$ cat src/rtl/frame_encoder_p_if.sv
// Handshake bundle between the CDC FIFO side and the frame encoder; master drives the
// 16-bit word stream in, slave (the encoder) drives the 32-bit framed stream out.
interface frame_encoder_p_if #(
  parameter int CNT_W = 16
) ();
  logic             davi;
  logic             fsti;
  logic             lsti;
  logic [15:0]      dati;
  logic             davo;
  logic             fsto;
  logic             lsto;
  logic [31:0]      dato;
  logic             blko;
  logic             hdrerr;
  logic [CNT_W-1:0] frmcnt;

  modport master (
    output davi, fsti, lsti, dati,
    input  davo, fsto, lsto, dato, blko, hdrerr, frmcnt
  );

  modport slave (
    input  davi, fsti, lsti, dati,
    output davo, fsto, lsto, dato, blko, hdrerr, frmcnt
  );
endinterface

$ cat src/rtl/frame_encoder_p.sv
// Frame formatter: header words pass zero-padded (latency 1), data is geared 16->24 and SEC-DED coded (latency 2).
// No backpressure: accepts a word every cycle; outputs are registered and never collide within a valid frame.
module frame_encoder_p #(
  parameter int HDR_WORDS = 12,
  parameter bit HAM_EN    = 1'b1,
  parameter int CNT_W     = 16
) (
  input  logic             clk128,
  input  logic             init,
  frame_encoder_p_if.slave io
);

  localparam int HC_W = $clog2(HDR_WORDS + 1);

  localparam logic [1:0] S_IDLE = 2'd0;
  localparam logic [1:0] S_HDR  = 2'd1;
  localparam logic [1:0] S_DATA = 2'd2;

  localparam logic [HC_W-1:0] HC_LAST   = HC_W'(HDR_WORDS - 1);
  localparam logic [HC_W-1:0] HC_ONE    = HC_W'(1);
  localparam logic [1:0]      S_AFTER_0 = (HDR_WORDS == 1) ? S_DATA : S_HDR;

  // Parity over the 29-bit Hamming codeword; data bit j sits at the j-th
  // non-power-of-two position, so each data bit folds into the parity bits
  // selected by its position index.
  function automatic logic [5:0] ham_par(input logic [23:0] d);
    logic [4:0] p;
    logic [4:0] pos;
    logic [4:0] j;
    p = '0;
    j = '0;
    for (int n = 3; n < 30; n++) begin
      pos = 5'(n);
      if ((pos & (pos - 5'd1)) != 5'd0) begin
        p = p ^ ({5{d[j]}} & pos);
        j = j + 5'd1;
      end
    end
    return {(^d) ^ (^p), p};
  endfunction

  // Control state
  logic [1:0]      state_q,    state_d;
  logic [HC_W-1:0] hcnt_q,     hcnt_d;
  logic [1:0]      phase_q,    phase_d;
  logic [15:0]     gbuf_q,     gbuf_d;

  // Group stage between gearbox and encoder
  logic            s1_vld_q,   s1_vld_d;
  logic            s1_lst_q,   s1_lst_d;
  logic [23:0]     s1_dat_q,   s1_dat_d;
  logic            pend_vld_q, pend_vld_d;
  logic [7:0]      pend_dat_q, pend_dat_d;

  // Output registers
  logic             davo_q,    davo_d;
  logic             fsto_q,    fsto_d;
  logic             lsto_q,    lsto_d;
  logic [31:0]      dato_q,    dato_d;
  logic             blko_q,    blko_d;
  logic             hdrerr_q,  hdrerr_d;
  logic [CNT_W-1:0] frmcnt_q,  frmcnt_d;

  logic            hdr_vld;
  logic            hdr_fst;
  logic            hdr_lst;
  logic [5:0]      par;

  always_comb begin
    state_d    = state_q;
    hcnt_d     = hcnt_q;
    phase_d    = phase_q;
    gbuf_d     = gbuf_q;
    s1_vld_d   = 1'b0;
    s1_lst_d   = 1'b0;
    s1_dat_d   = s1_dat_q;
    pend_vld_d = 1'b0;
    pend_dat_d = pend_dat_q;
    hdrerr_d   = 1'b0;
    hdr_vld    = 1'b0;
    hdr_fst    = 1'b0;
    hdr_lst    = 1'b0;

    // Second half of a phase-1 flush: the leftover byte goes out one cycle late.
    if (pend_vld_q) begin
      s1_vld_d = 1'b1;
      s1_lst_d = 1'b1;
      s1_dat_d = {pend_dat_q, 16'h0000};
    end

    if (io.davi && io.fsti) begin
      // A first-word always opens a new frame; any partial frame is abandoned.
      hdrerr_d   = (state_q != S_IDLE);
      hdr_vld    = 1'b1;
      hdr_fst    = 1'b1;
      hdr_lst    = io.lsti;
      hcnt_d     = HC_ONE;
      phase_d    = 2'd0;
      gbuf_d     = '0;
      s1_vld_d   = 1'b0;
      state_d    = io.lsti ? S_IDLE : S_AFTER_0;
    end else if (io.davi) begin
      case (state_q)
        S_IDLE: begin
          hdrerr_d = 1'b1;
        end
        S_HDR: begin
          hdr_vld = 1'b1;
          hdr_lst = io.lsti;
          hcnt_d  = hcnt_q + HC_ONE;
          if (io.lsti) begin
            state_d = S_IDLE;
          end else if (hcnt_q == HC_LAST) begin
            state_d = S_DATA;
          end
        end
        S_DATA: begin
          case (phase_q)
            2'd0: begin
              gbuf_d  = io.dati;
              phase_d = 2'd1;
              if (io.lsti) begin
                s1_vld_d = 1'b1;
                s1_lst_d = 1'b1;
                s1_dat_d = {io.dati, 8'h00};
                phase_d  = 2'd0;
                state_d  = S_IDLE;
              end
            end
            2'd1: begin
              s1_vld_d = 1'b1;
              s1_dat_d = {gbuf_q, io.dati[15:8]};
              gbuf_d   = {8'h00, io.dati[7:0]};
              phase_d  = 2'd2;
              if (io.lsti) begin
                pend_vld_d = 1'b1;
                pend_dat_d = io.dati[7:0];
                phase_d    = 2'd0;
                state_d    = S_IDLE;
              end
            end
            default: begin
              s1_vld_d = 1'b1;
              s1_lst_d = io.lsti;
              s1_dat_d = {gbuf_q[7:0], io.dati};
              phase_d  = 2'd0;
              if (io.lsti) begin
                state_d = S_IDLE;
              end
            end
          endcase
        end
        default: begin
          state_d = S_IDLE;
        end
      endcase
    end
  end

  always_comb begin
    par    = HAM_EN ? ham_par(s1_dat_q) : 6'd0;
    davo_d = 1'b0;
    fsto_d = 1'b0;
    lsto_d = 1'b0;
    dato_d = '0;
    // Header words take the output slot; a group still in flight at an abort is dropped.
    if (hdr_vld) begin
      davo_d = 1'b1;
      fsto_d = hdr_fst;
      lsto_d = hdr_lst;
      dato_d = {16'h0000, io.dati};
    end else if (s1_vld_q) begin
      davo_d = 1'b1;
      lsto_d = s1_lst_q;
      dato_d = {2'b00, par, s1_dat_q};
    end
    blko_d   = fsto_d | (blko_q & ~lsto_q);
    frmcnt_d = frmcnt_q + CNT_W'(lsto_d);
  end

  always_ff @(posedge clk128) begin
    if (init) begin
      state_q    <= S_IDLE;
      hcnt_q     <= '0;
      phase_q    <= 2'd0;
      gbuf_q     <= '0;
      s1_vld_q   <= 1'b0;
      s1_lst_q   <= 1'b0;
      s1_dat_q   <= '0;
      pend_vld_q <= 1'b0;
      pend_dat_q <= '0;
      davo_q     <= 1'b0;
      fsto_q     <= 1'b0;
      lsto_q     <= 1'b0;
      dato_q     <= '0;
      blko_q     <= 1'b0;
      hdrerr_q   <= 1'b0;
      frmcnt_q   <= '0;
    end else begin
      state_q    <= state_d;
      hcnt_q     <= hcnt_d;
      phase_q    <= phase_d;
      gbuf_q     <= gbuf_d;
      s1_vld_q   <= s1_vld_d;
      s1_lst_q   <= s1_lst_d;
      s1_dat_q   <= s1_dat_d;
      pend_vld_q <= pend_vld_d;
      pend_dat_q <= pend_dat_d;
      davo_q     <= davo_d;
      fsto_q     <= fsto_d;
      lsto_q     <= lsto_d;
      dato_q     <= dato_d;
      blko_q     <= blko_d;
      hdrerr_q   <= hdrerr_d;
      frmcnt_q   <= frmcnt_d;
    end
  end

  assign io.davo   = davo_q;
  assign io.fsto   = fsto_q;
  assign io.lsto   = lsto_q;
  assign io.dato   = dato_q;
  assign io.blko   = blko_q;
  assign io.hdrerr = hdrerr_q;
  assign io.frmcnt = frmcnt_q;

endmodule

$ cat src/flat_wrapper.sv
// flat-port wrapper written by rule: the top's interface ports become plain ports
module frame_encoder_p_flat 
#(
  parameter int HDR_WORDS = 12,
  parameter bit HAM_EN    = 1'b1,
  parameter int CNT_W     = 16
)
  (clk128, init, io_davi, io_fsti, io_lsti, io_dati, io_davo, io_fsto, io_lsto, io_dato, io_blko, io_hdrerr, io_frmcnt);
  frame_encoder_p_if #(.CNT_W(CNT_W)) io_i ();
  input  logic clk128;
  input  logic init;
  input wire logic [$bits(io_i.davi)-1:0] io_davi;
  input wire logic [$bits(io_i.fsti)-1:0] io_fsti;
  input wire logic [$bits(io_i.lsti)-1:0] io_lsti;
  input wire logic [$bits(io_i.dati)-1:0] io_dati;
  output wire logic [$bits(io_i.davo)-1:0] io_davo;
  output wire logic [$bits(io_i.fsto)-1:0] io_fsto;
  output wire logic [$bits(io_i.lsto)-1:0] io_lsto;
  output wire logic [$bits(io_i.dato)-1:0] io_dato;
  output wire logic [$bits(io_i.blko)-1:0] io_blko;
  output wire logic [$bits(io_i.hdrerr)-1:0] io_hdrerr;
  output wire logic [$bits(io_i.frmcnt)-1:0] io_frmcnt;
  assign io_i.davi = io_davi;
  assign io_i.fsti = io_fsti;
  assign io_i.lsti = io_lsti;
  assign io_i.dati = io_dati;
  assign io_davo = io_i.davo;
  assign io_fsto = io_i.fsto;
  assign io_lsto = io_i.lsto;
  assign io_dato = io_i.dato;
  assign io_blko = io_i.blko;
  assign io_hdrerr = io_i.hdrerr;
  assign io_frmcnt = io_i.frmcnt;
  frame_encoder_p #(.HDR_WORDS(HDR_WORDS), .HAM_EN(HAM_EN), .CNT_W(CNT_W)) u_core (.clk128(clk128), .init(init), .io(io_i));
endmodule
$ cat config.mk
export PLATFORM = asap7
export DESIGN_NAME = frame_encoder_p_flat
export DESIGN_NICKNAME = d
export VERILOG_FILES = /design/src/rtl/frame_encoder_p_if.sv /design/src/rtl/frame_encoder_p.sv /design/src/flat_wrapper.sv
export SDC_FILE = /design/constraint.sdc
export NUM_CORES = 1
export LEC_CHECK = 0
export ABC_AREA = 1
export BUFFER_PORTS_ARGS = -buffer_cell BUFx2_ASAP7_75t_R
export CELL_PAD_IN_SITES_DETAIL_PLACEMENT = 0
export CELL_PAD_IN_SITES_GLOBAL_PLACEMENT = 2
export CORE_ASPECT_RATIO = 0.5
export CORE_MARGIN = 1
export CORE_UTILIZATION = 41
export CORNER = BC
export DETAILED_ROUTE_END_ITERATION = 8
export GPL_ROUTABILITY_DRIVEN = 0
export PLACE_DENSITY_LB_ADDON = 0.15
export SLEW_MARGIN = 20
export SYNTH_ARGS = -nofsm -noshare
export SYNTH_HDL_FRONTEND = slang
export SYNTH_SLANG_ARGS = --single-unit
$ cat constraint.sdc
# times in ps, capacitances in fF
create_clock -name clk128 -period 399 [get_ports clk128]
set_input_delay 0 -clock clk128 [delete_from_list [all_inputs] [get_ports clk128]]
set_output_delay 0 -clock clk128 [all_outputs]
set_load 10 [all_outputs]
## Word-level counts from Yosys, hierarchy flattened

Index checks and enable logic that the tools add are counted.

- $add $sub $neg: 2
- Eq/ne operators: 7
- Mux-type cells: 46
- Bitwise logic cells: 32
- Reduce and logical (&&, ||, !) cells: 19

Operators by type and width:

| kind | number |
|---|---|
| $mux 24 | 5 |
| $xor 5x5->5 | 13 |
| $pmux 24 s2 | 1 |
| $xor 5x4->5 | 7 |
| $mux 16 | 2 |
| $pmux 16 s2 | 1 |
| $mux 1 | 28 |
| $reduce_xor 24->1 | 1 |
| $add 16x1->16 | 1 |
| $mux 2 | 6 |
| $xor 5x3->5 | 2 |
| $reduce_bool 2->1 | 4 |
| $not 1->1 | 6 |
| $pmux 2 s3 | 1 |
| $reduce_and 2->1 | 3 |
| $reduce_and 5->1 | 1 |
| $reduce_or 5->1 | 1 |
| $reduce_xor 5->1 | 1 |
| $add 4x1->4 const B | 1 |
| $eq 2x1->1 const B | 2 |
| $eq 4x4->1 const B | 1 |
| $logic_not 2->1 | 2 |
| $ne 4x2->1 const B | 1 |
| $pmux 2 s2 | 1 |
| other kinds (13) | 14 |

- Register bits: 112
- Bits of input ports: 21
- Output and inout bits: 53
- Word-level logic and storage cells: 125

## Depth between registers and ports, before layout

Gate-level depths: netlist of the first run.

- Depth after elaboration: 25
- Depth in mapped cells: 11
- Mapped depth without buffers: 11

## Least setup slack after synthesis of the first run

OpenSTA, ideal clock, no wires.

- Kind: register -> register
- Start point: register u_core.s1_dat_q[23]
- End point: register u_core.dato_q[29] (netlist: u_core.io.dato[29])
- Library setup time: 15.4 ps
- Arrival time: 205.3 ps
- Required time: 383.6 ps
- Slack: 178.3 ps
- Cell stages (with the launch flop): 9
- Path buffers: 0
- Period minus slack after synthesis: 220.7 ps
- Cells stage by stage: DFFHQNx1 XOR2x1 XOR2x1 XOR2x1 XOR2x1 XOR2x1 XOR2x1 AND2x4 NOR2x2

- Word-level cells in the longest chain between the ends: 3
- Elaborated cells between the ends (all ways): 4
- Classes of those cells: bitwise (2); reduce/logical (2)

Ends and longest elaborated chain:

| what | RTL line | RTL |
|---|---|---|
| start, declared | frame_encoder_p.sv:51 | `logic [23:0] s1_dat_q, s1_dat_d;` |
| start signal, assigned | frame_encoder_p.sv:206 | `s1_dat_q <= s1_dat_d;` |
| $xor 5x5->5 | frame_encoder_p.sv:35 | `p = p ^ ({5{d[j]}} & pos);` |
| $reduce_xor 5->1 | frame_encoder_p.sv:39 | `return {(^d) ^ (^p), p};` |
| $xor 1x1->1 (*) | frame_encoder_p.sv:39 |  |
| end signal, assigned | frame_encoder_p.sv:212 | `dato_q <= dato_d;` |
| end, declared | frame_encoder_p.sv:59 | `logic [31:0] dato_q, dato_d;` |

Every way passes the cells marked *; elsewhere a longest branch is shown, timed or not.
A chain may end at the register's enable or synchronous reset.

## Worst setup path in the final report of the first run

- Start point: register u_core.state_q[1]
- End point: register u_core.s1_dat_q[7]

- Word-level cells in the longest chain between the ends: 4

Ends and longest elaborated chain:

| what | RTL line | RTL |
|---|---|---|
| start, declared | frame_encoder_p.sv:43 | `logic [1:0] state_q, state_d;` |
| start signal, assigned | frame_encoder_p.sv:200 | `state_q <= state_d;` |
| $eq 2x2->1 | frame_encoder_p.sv:103 | `case (state_q)` |
| $mux 24 | frame_encoder_p.sv:103 |  |
| $mux 24 | frame_encoder_p.sv:102 | `end else if (io.davi) begin` |
| $mux 24 | frame_encoder_p.sv:91 | `if (io.davi && io.fsti) begin` |

No other way between the ends.

==> key figures, run 1 <==
Status
  • Status: completed

Global routing
  • Vias in the first global route: 5,229
  • Largest net degree at the start of global routing: 47
  • Tot GR Track Use: 8.50%
  • Global route overflow: 0
  • First-pass GRT wire length: 2820 um

Placed design
  • Placed instance count: 760
  • Port bufs: 71
  • Dpl hpwl: 1260 um

Timing
  • Setup-failing EPs final: 0
  • Slew Viols, Final: 0
  • Final Hold Fails: 0
  • Max Freq: 3370 MHz
  • Crit path time final: 297 ps
  • Setup TNS: 0 ps
  • Hold_ws: 2.27 ps
  • Clock Skew: 4.17 ps
  • Worst slew pin tran: 119 ps
  • RSZ-0062 raised after global routing: no
  • Worst slew margin: 62.8%
  • Final Cycle Share: 74.4%

Critical path
  • Required @ worst endpoint: 449 ps
  • R2R Path Start: u_core.state_q[1]
  • R2r worst-path depth: 9
  • CP Capture Type: flop
  • R2r setup slk: 102 ps
  • Kind of critical path: flop to flop
  • Arrival time worst endpoint: 347 ps
  • Worst Setup Start Kind: flop
  • FF-to-FF End: u_core.s1_dat_q[7]
  • Crit-path max FO: 36

Synth
  • Post-synthesis simple-gate area fraction: 15.7%
  • Yosys top cell by area: DFFHQNx1
  • Predominant post-synthesis flop cell: DFFHQNx1
  • Synth cell count leaders: INVx1, DFFHQNx1, AO21x1, OA21x2, AND2x2
  • Synth Cell Area: 82.1 um^2
  • Synth area leaders: DFFHQNx1, INVx1, XOR2x1
  • Adder-cell share of the synthesized area: 0%
  • Compound-Gate Fraction of Synth Area: 23.4%
  • Distinct cells, synth: 31
  • Area share of the largest cell type after synthesis: 39.1%
  • Synthesized flop and latch total: 110
  • Yosys Warn Count: 1
  • Main combinational cell family by area after synthesis: compound AO/OA/AOI/OAI gates
  • Most common cell in the netlist: INVx1
  • XOR/XNOR share of the synthesized area: 12.1%
  • Syn_area_per_cell: 0.127 um^2
  • Seq/Total Area, Yosys: 39.1%
  • Asr flop ratio synth: 0%
  • Post-Synthesis Cells: 647

Finish
  • # fillers: 1,071
  • Layout cell share with drive strength beyond 1: 39.9%
  • Area of the multi-input gates: 42.0 um^2
  • Fin nets: 784
  • Diodes inserted: 0
  • Synthesis-to-finish area growth: 13.8%
  • Total area of sequential cells: 32.1 um^2
  • Fin cells: 839
  • Finished Core Util: 48.1%

Drt
  • M3 routed WL: 773 um
  • Vias post-DR: 5,792
  • DRT Wirelength: 1840 um
  • Avg Vias per Cell: 6.90
  • Wire per inst: 2.19 um
  • DRT Pass-1 Iters: 4
  • WL M2: 825 um
  • M4 routed WL: 196 um
  • Routed Antenna Nets: 0
  • DRC viols: 0
  • 1st-iter DRT viols: 128

Clock network
  • Htree depth: 3
  • CTS tree: done
  • Post_cts resized: 0
  • Max Root-Sink Buffers: 2
  • Clock sinks: 110
  • Clock transition at path regs: 23 ps
  • Postcts setup bufs: 0
  • CTS Buf Count: 9
  • Clock Latency Late Sink: 52 ps
  • Clk root buf: BUFx4

Die
  • Die Wd: 22.0 um
  • Site Rows: 36
  • Die area: 264 um^2
  • Initial Util: 42.3%
  • I/O pin count: 74
  • Core box area: 194 um^2
  • Die H: 12.0 um

Power
  • Net Sw Frac: 27.7%
  • Part of the power in registers: 54.3%
  • Power Dens Cells: 8450 mW/mm^2
  • Leakage power: 0.0615 uW
  • Power Total: 789 uW
  • Cell-internal power: 571 uW
  • Clk network pwr share: 28.0%
  • NetSw: 218 uW
  • Logic gate share of total power: 17.7%
  • Peak VDD IR: 2580 uV

Hold path
  • Worst Hold Class: input pin to flop
  • Endpoint, Worst Hold: u_core.io.dato[13]
  • Hold path startpoint: io_dati[13]
  • Worst hold stages: 4

Run
  • Max-Cap Viols: 0
[routing by layer]
metal,track usage (%),up-vias,part of all wire (%)
M1,-,2288,-
M2,22.0,3146,45
M3,14.5,311,42
M4,3.65,47,11
M5,1.78,0,2.4
M6,0,0,0
M7,0,-,0
[cells by family after synthesis]
family | after synthesis
and+or+nand+nor | 135
xor gates and xnor gates | 59
other | 1
DFF | 110
buffers and inverters | 159
AOI/OAI and AO/OA | 183
[final cells by class]
cell class	instances	share of cell area [%]
clock buffers	12	1.44
clock inverters	3	0.234
inverters	126	5.93
multi-input cells	377	45.0
flip-flops and latches	110	34.3
well taps	72	2.25
tie cells	2	0.0937
repair buffers	137	10.7
[stage by stage]
| step | setup slack [ps] | area (um^2) |
|---|---|---|
| 2_1_floorplan | 178 | 82.1 |
| 3_3_place_gp | 107 | 87.2 |
| 3_5_place_dp | 105 | 87.2 |
| 4_1_cts | 109 | 93.2 |
| 5_1_grt | 94.2 | 93.4 |
| 6_report | 102 | 93.4 |
[state kept, by name, indices dropped and copies added (netlist names), 2 cells and up]
name               count
u_core.s1_dat_q       24
u_core.pend_dat_q      8
u_core.state_q         2
u_core.gbuf_q         16
u_core.hcnt_q          4
u_core.phase_q         2
u_core.io.dato        30
u_core.io.frmcnt      16
[worst max-delay path: stages (launching register included)]
cell	delay, ps
DFFHQNx1	51
INVx1	14
AND3x1	41
INVx2	17
NOR2x2	47
INVx1	22
NOR2x2	25
NOR2x1	26
AO32x1	33
OA21x2	17
[how the worst max path moves through the flow]
stage / from / to / slack, ps / cells past startpoint
final: u_core.state_q[1] / u_core.s1_dat_q[7] / 102 / 9
after global routing: u_core.state_q[1] / u_core.s1_dat_q[3] / 94 / 9
after CTS: u_core.state_q[1] / u_core.s1_dat_q[3] / 109 / 9
after detailed placement: u_core.state_q[1] / u_core.s1_dat_q[7] / 105 / 9
after global placement: u_core.state_q[1] / u_core.s1_dat_q[3] / 107 / 9
after floorplan: u_core.s1_dat_q[23] / u_core.io.dato[29] / 178 / 8
[what timing repair did]
item                                    CTS  global route
endpoints found under the setup margin    0             0
endpoints found under the hold margin    77             3
hold buffers                             61             3
[power groups by stage]
stage | logic, uW | registers, uW | clock network (uW)
CTS | 139 | 429 | 226
global route | 145 | 429 | 237
detailed placement | 125 | 446 | 0
finish | 140 | 429 | 221
floorplan | 105 | 445 | 0
global placement | 126 | 446 | 0
[cells in the final DEF (no fill, tap or decap), drive strengths merged, types with 5 or more instances in the layout]
cell type	count
OA211	18
AOI21	13
NOR2	24
NAND2	34
DFFHQN	110
AO21	53
OA21	53
BUF	149
XOR2	55
AND2	43
AO32	31
AND3	23
OR4	5
AO22	12
INV	129
Power figures use the tool's default switching activity.
==> run 2, diff against run 1 <==
CORE_UTILIZATION = 38   (was 41)
clock period = 290 ps   (was 399 ps; I/O delays follow)
==> key figures, run 2 (same netlist as run 1, synthesis figures left out) <==
Die
  • I/O pin count: 74 (unchanged)
  • Initial Util: 38.6% (-3.7 points)
  • Site Rows: 38 (+5.6%)
  • Die Wd: 22.8 um (+3.5%)
  • Die H: 12.4 um (+3.2%)
  • Core box area: 213 um^2 (+9.5%)
  • Die area: 282 um^2 (+6.9%)

Clock network
  • CTS tree: done
  • Clock transition at path regs: 22 ps (about the same)
  • Post_cts resized: 0 (unchanged)
  • Htree depth: 3 (unchanged)
  • Clock Latency Late Sink: 53 ps (about the same)
  • CTS Buf Count: 9 (unchanged)
  • Max Root-Sink Buffers: 2 (unchanged)
  • Clock sinks: 110 (unchanged)
  • Clk root buf: BUFx4

Hold path
  • Hold path startpoint: io_dati[8]
  • Endpoint, Worst Hold: u_core.io.dato[8]
  • Worst hold stages: 4 (unchanged)
  • Worst Hold Class: input pin to flop

Finish
  • Fin cells: 849 (+1.2%)
  • Layout cell share with drive strength beyond 1: 40.4% (+0.47 points)
  • Leading cell type in the layout, fill and taps excluded: BUFx2
  • Diodes inserted: 0 (unchanged)
  • Max reg flops: 30 (unchanged)
  • Total area of sequential cells: 32.1 um^2 (unchanged)
  • Area of the multi-input gates: 42.0 um^2 (unchanged)
  • Synthesis-to-finish area growth: 14.8%
  • Most frequent cells in the layout: BUFx2, INVx1, DFFHQNx1
  • Fin nets: 791 (+0.89%)
  • Post-route cell area: 94.2 um^2 (+0.91%)
  • # fillers: 1,164 (+8.7%)

Timing
  • Final Cycle Share: 84.3% (+9.9 points)
  • Worst setup margin: 45.5 ps (-56.6 ps)
  • RSZ-0062 raised after global routing: no
  • Worst slew margin: 72.9% (+10 points)
  • Max Freq: 4090 MHz (+21%)
  • Slew Viols, Final: 0 (unchanged)
  • Worst slew pin tran: 86.9 ps (-32.3 ps)
  • Crit path time final: 245 ps (-52.4 ps)
  • Clock Skew: 4.12 ps (-0.0448 ps)
  • Setup TNS: 0 ps (unchanged)
  • Final Hold Fails: 0 (unchanged)
  • Setup-failing EPs final: 0 (unchanged)

Power
  • Leakage power: 0.0625 uW (+1.5%)
  • Power Total: 1100 uW (+40%)
  • Peak VDD IR: 3710 uV (+44%)
  • Power Dens Cells: 11,700 mW/mm^2 (+38%)

Drt
  • Wire per inst: 2.21 um (+0.54%)
  • Routed Antenna Nets: 0 (unchanged)
  • Avg Vias per Cell: 6.80 (-1.6%)
  • DRT Wirelength: 1870 um (+1.7%)
  • DRT Pass-1 Iters: 4 (unchanged)
  • DRC viols: 0 (unchanged)
  • Vias post-DR: 5,770 (-0.38%)
  • 1st-iter DRT viols: 105 (-18%)

Global routing
  • Largest net degree at the start of global routing: 43 (-8.5%)
  • Tot GR Track Use: 8.33% (-0.17 points)
  • Vias in the first global route: 5,396 (+3.2%)
  • Global route overflow: 0 (unchanged)
  • First-pass GRT wire length: 2880 um (+2.2%)

Critical path
  • Worst Setup Start Kind: flop
  • CP Capture Type: flop
  • Arrival time worst endpoint: 295 ps (-52 ps)
  • Required @ worst endpoint: 340 ps (-109 ps)
  • R2r setup slk: 45 ps (-57 ps)
  • FF-to-FF End: u_core.s1_dat_q[5]
  • Kind of critical path: flop to flop
  • Crit-path max FO: 12 (-67%)
  • R2r worst-path depth: 9 (unchanged)
  • R2R Path Start: u_core.state_q[1]

Placed design
  • Setup WS pre-CTS: 49.4 ps (-56.1 ps)
  • Placed instance count: 772 (+1.6%)
  • Dpl hpwl: 1290 um (+2.1%)
  • Area after DPL: 88.0 um^2 (+1.0%)
  • Port bufs: 71 (unchanged)

Run
  • Max-Cap Viols: 0 (unchanged)

Status
  • Status: completed
## run 2: cell types whose count changed in the layout (fill, tap and decap cells not counted), sizes merged
cell  change
BUF       +6
## run 2: cell type report
class	count	area share (%)
clock inverter	3	0.232
timing repair buffer	144	11.4
tap	76	2.35
multi-input combinational	377	44.6
clock buffer	11	1.47
sequential	110	34.0
tie	2	0.0928
inverter	126	5.88
## run 2: worst max path at each step
stage,slack [ps],cells after the start,from,to
after floorplan,69,8,u_core.s1_dat_q[23],u_core.io.dato[29]
after global placement,49,9,u_core.state_q[1],u_core.s1_dat_q[5]
after detailed placement,49,9,u_core.state_q[1],u_core.s1_dat_q[5]
after CTS,45,8,u_core.state_q[1],u_core.pend_dat_q[0]
after global routing,32,8,u_core.state_q[1],u_core.pend_dat_q[0]
final,45,9,u_core.state_q[1],u_core.s1_dat_q[5]
## run 2: power by group
part,switching (uW),internal (uW)
logic,107,86.7
clock network,190,127
registers,6.35,584
## run 2: through the flow
step / utilization [%] / hold slack, ps
floorplan: - / 5.20
global placement: 41.4 / 24.8
detailed placement: 41.4 / 24.6
CTS: 44.3 / 0.0400
global route: 44.3 / 0.535
finish: 44.3 / 3.07
## run 2: layer usage
metal / vias to the layer above / routed length [um] / track usage, %
M1: 2299 / - / -
M2: 3161 / 841 / 20.7
M3: 259 / 816 / 15.0
M4: 51 / 173 / 3.68
M5: 0 / 41 / 1.59
M6: 0 / 0 / 0
M7: - / 0 / 0
## run 2: timing repair
item | in CTS | in global routing
setup buffers | 0 | 0
hold buffers | 63 | 0
hold endpoints to repair | 78 | 0
## run 2: worst max-delay path, stage by stage (launching register included)
cell      delay (ps)
DFFHQNx1          51
INVx1             14
AND3x1            42
INVx2             17
NOR2x2            11
INVx1             11
NOR2x2            18
NOR2x1            27
AO32x1            31
OA21x2            17
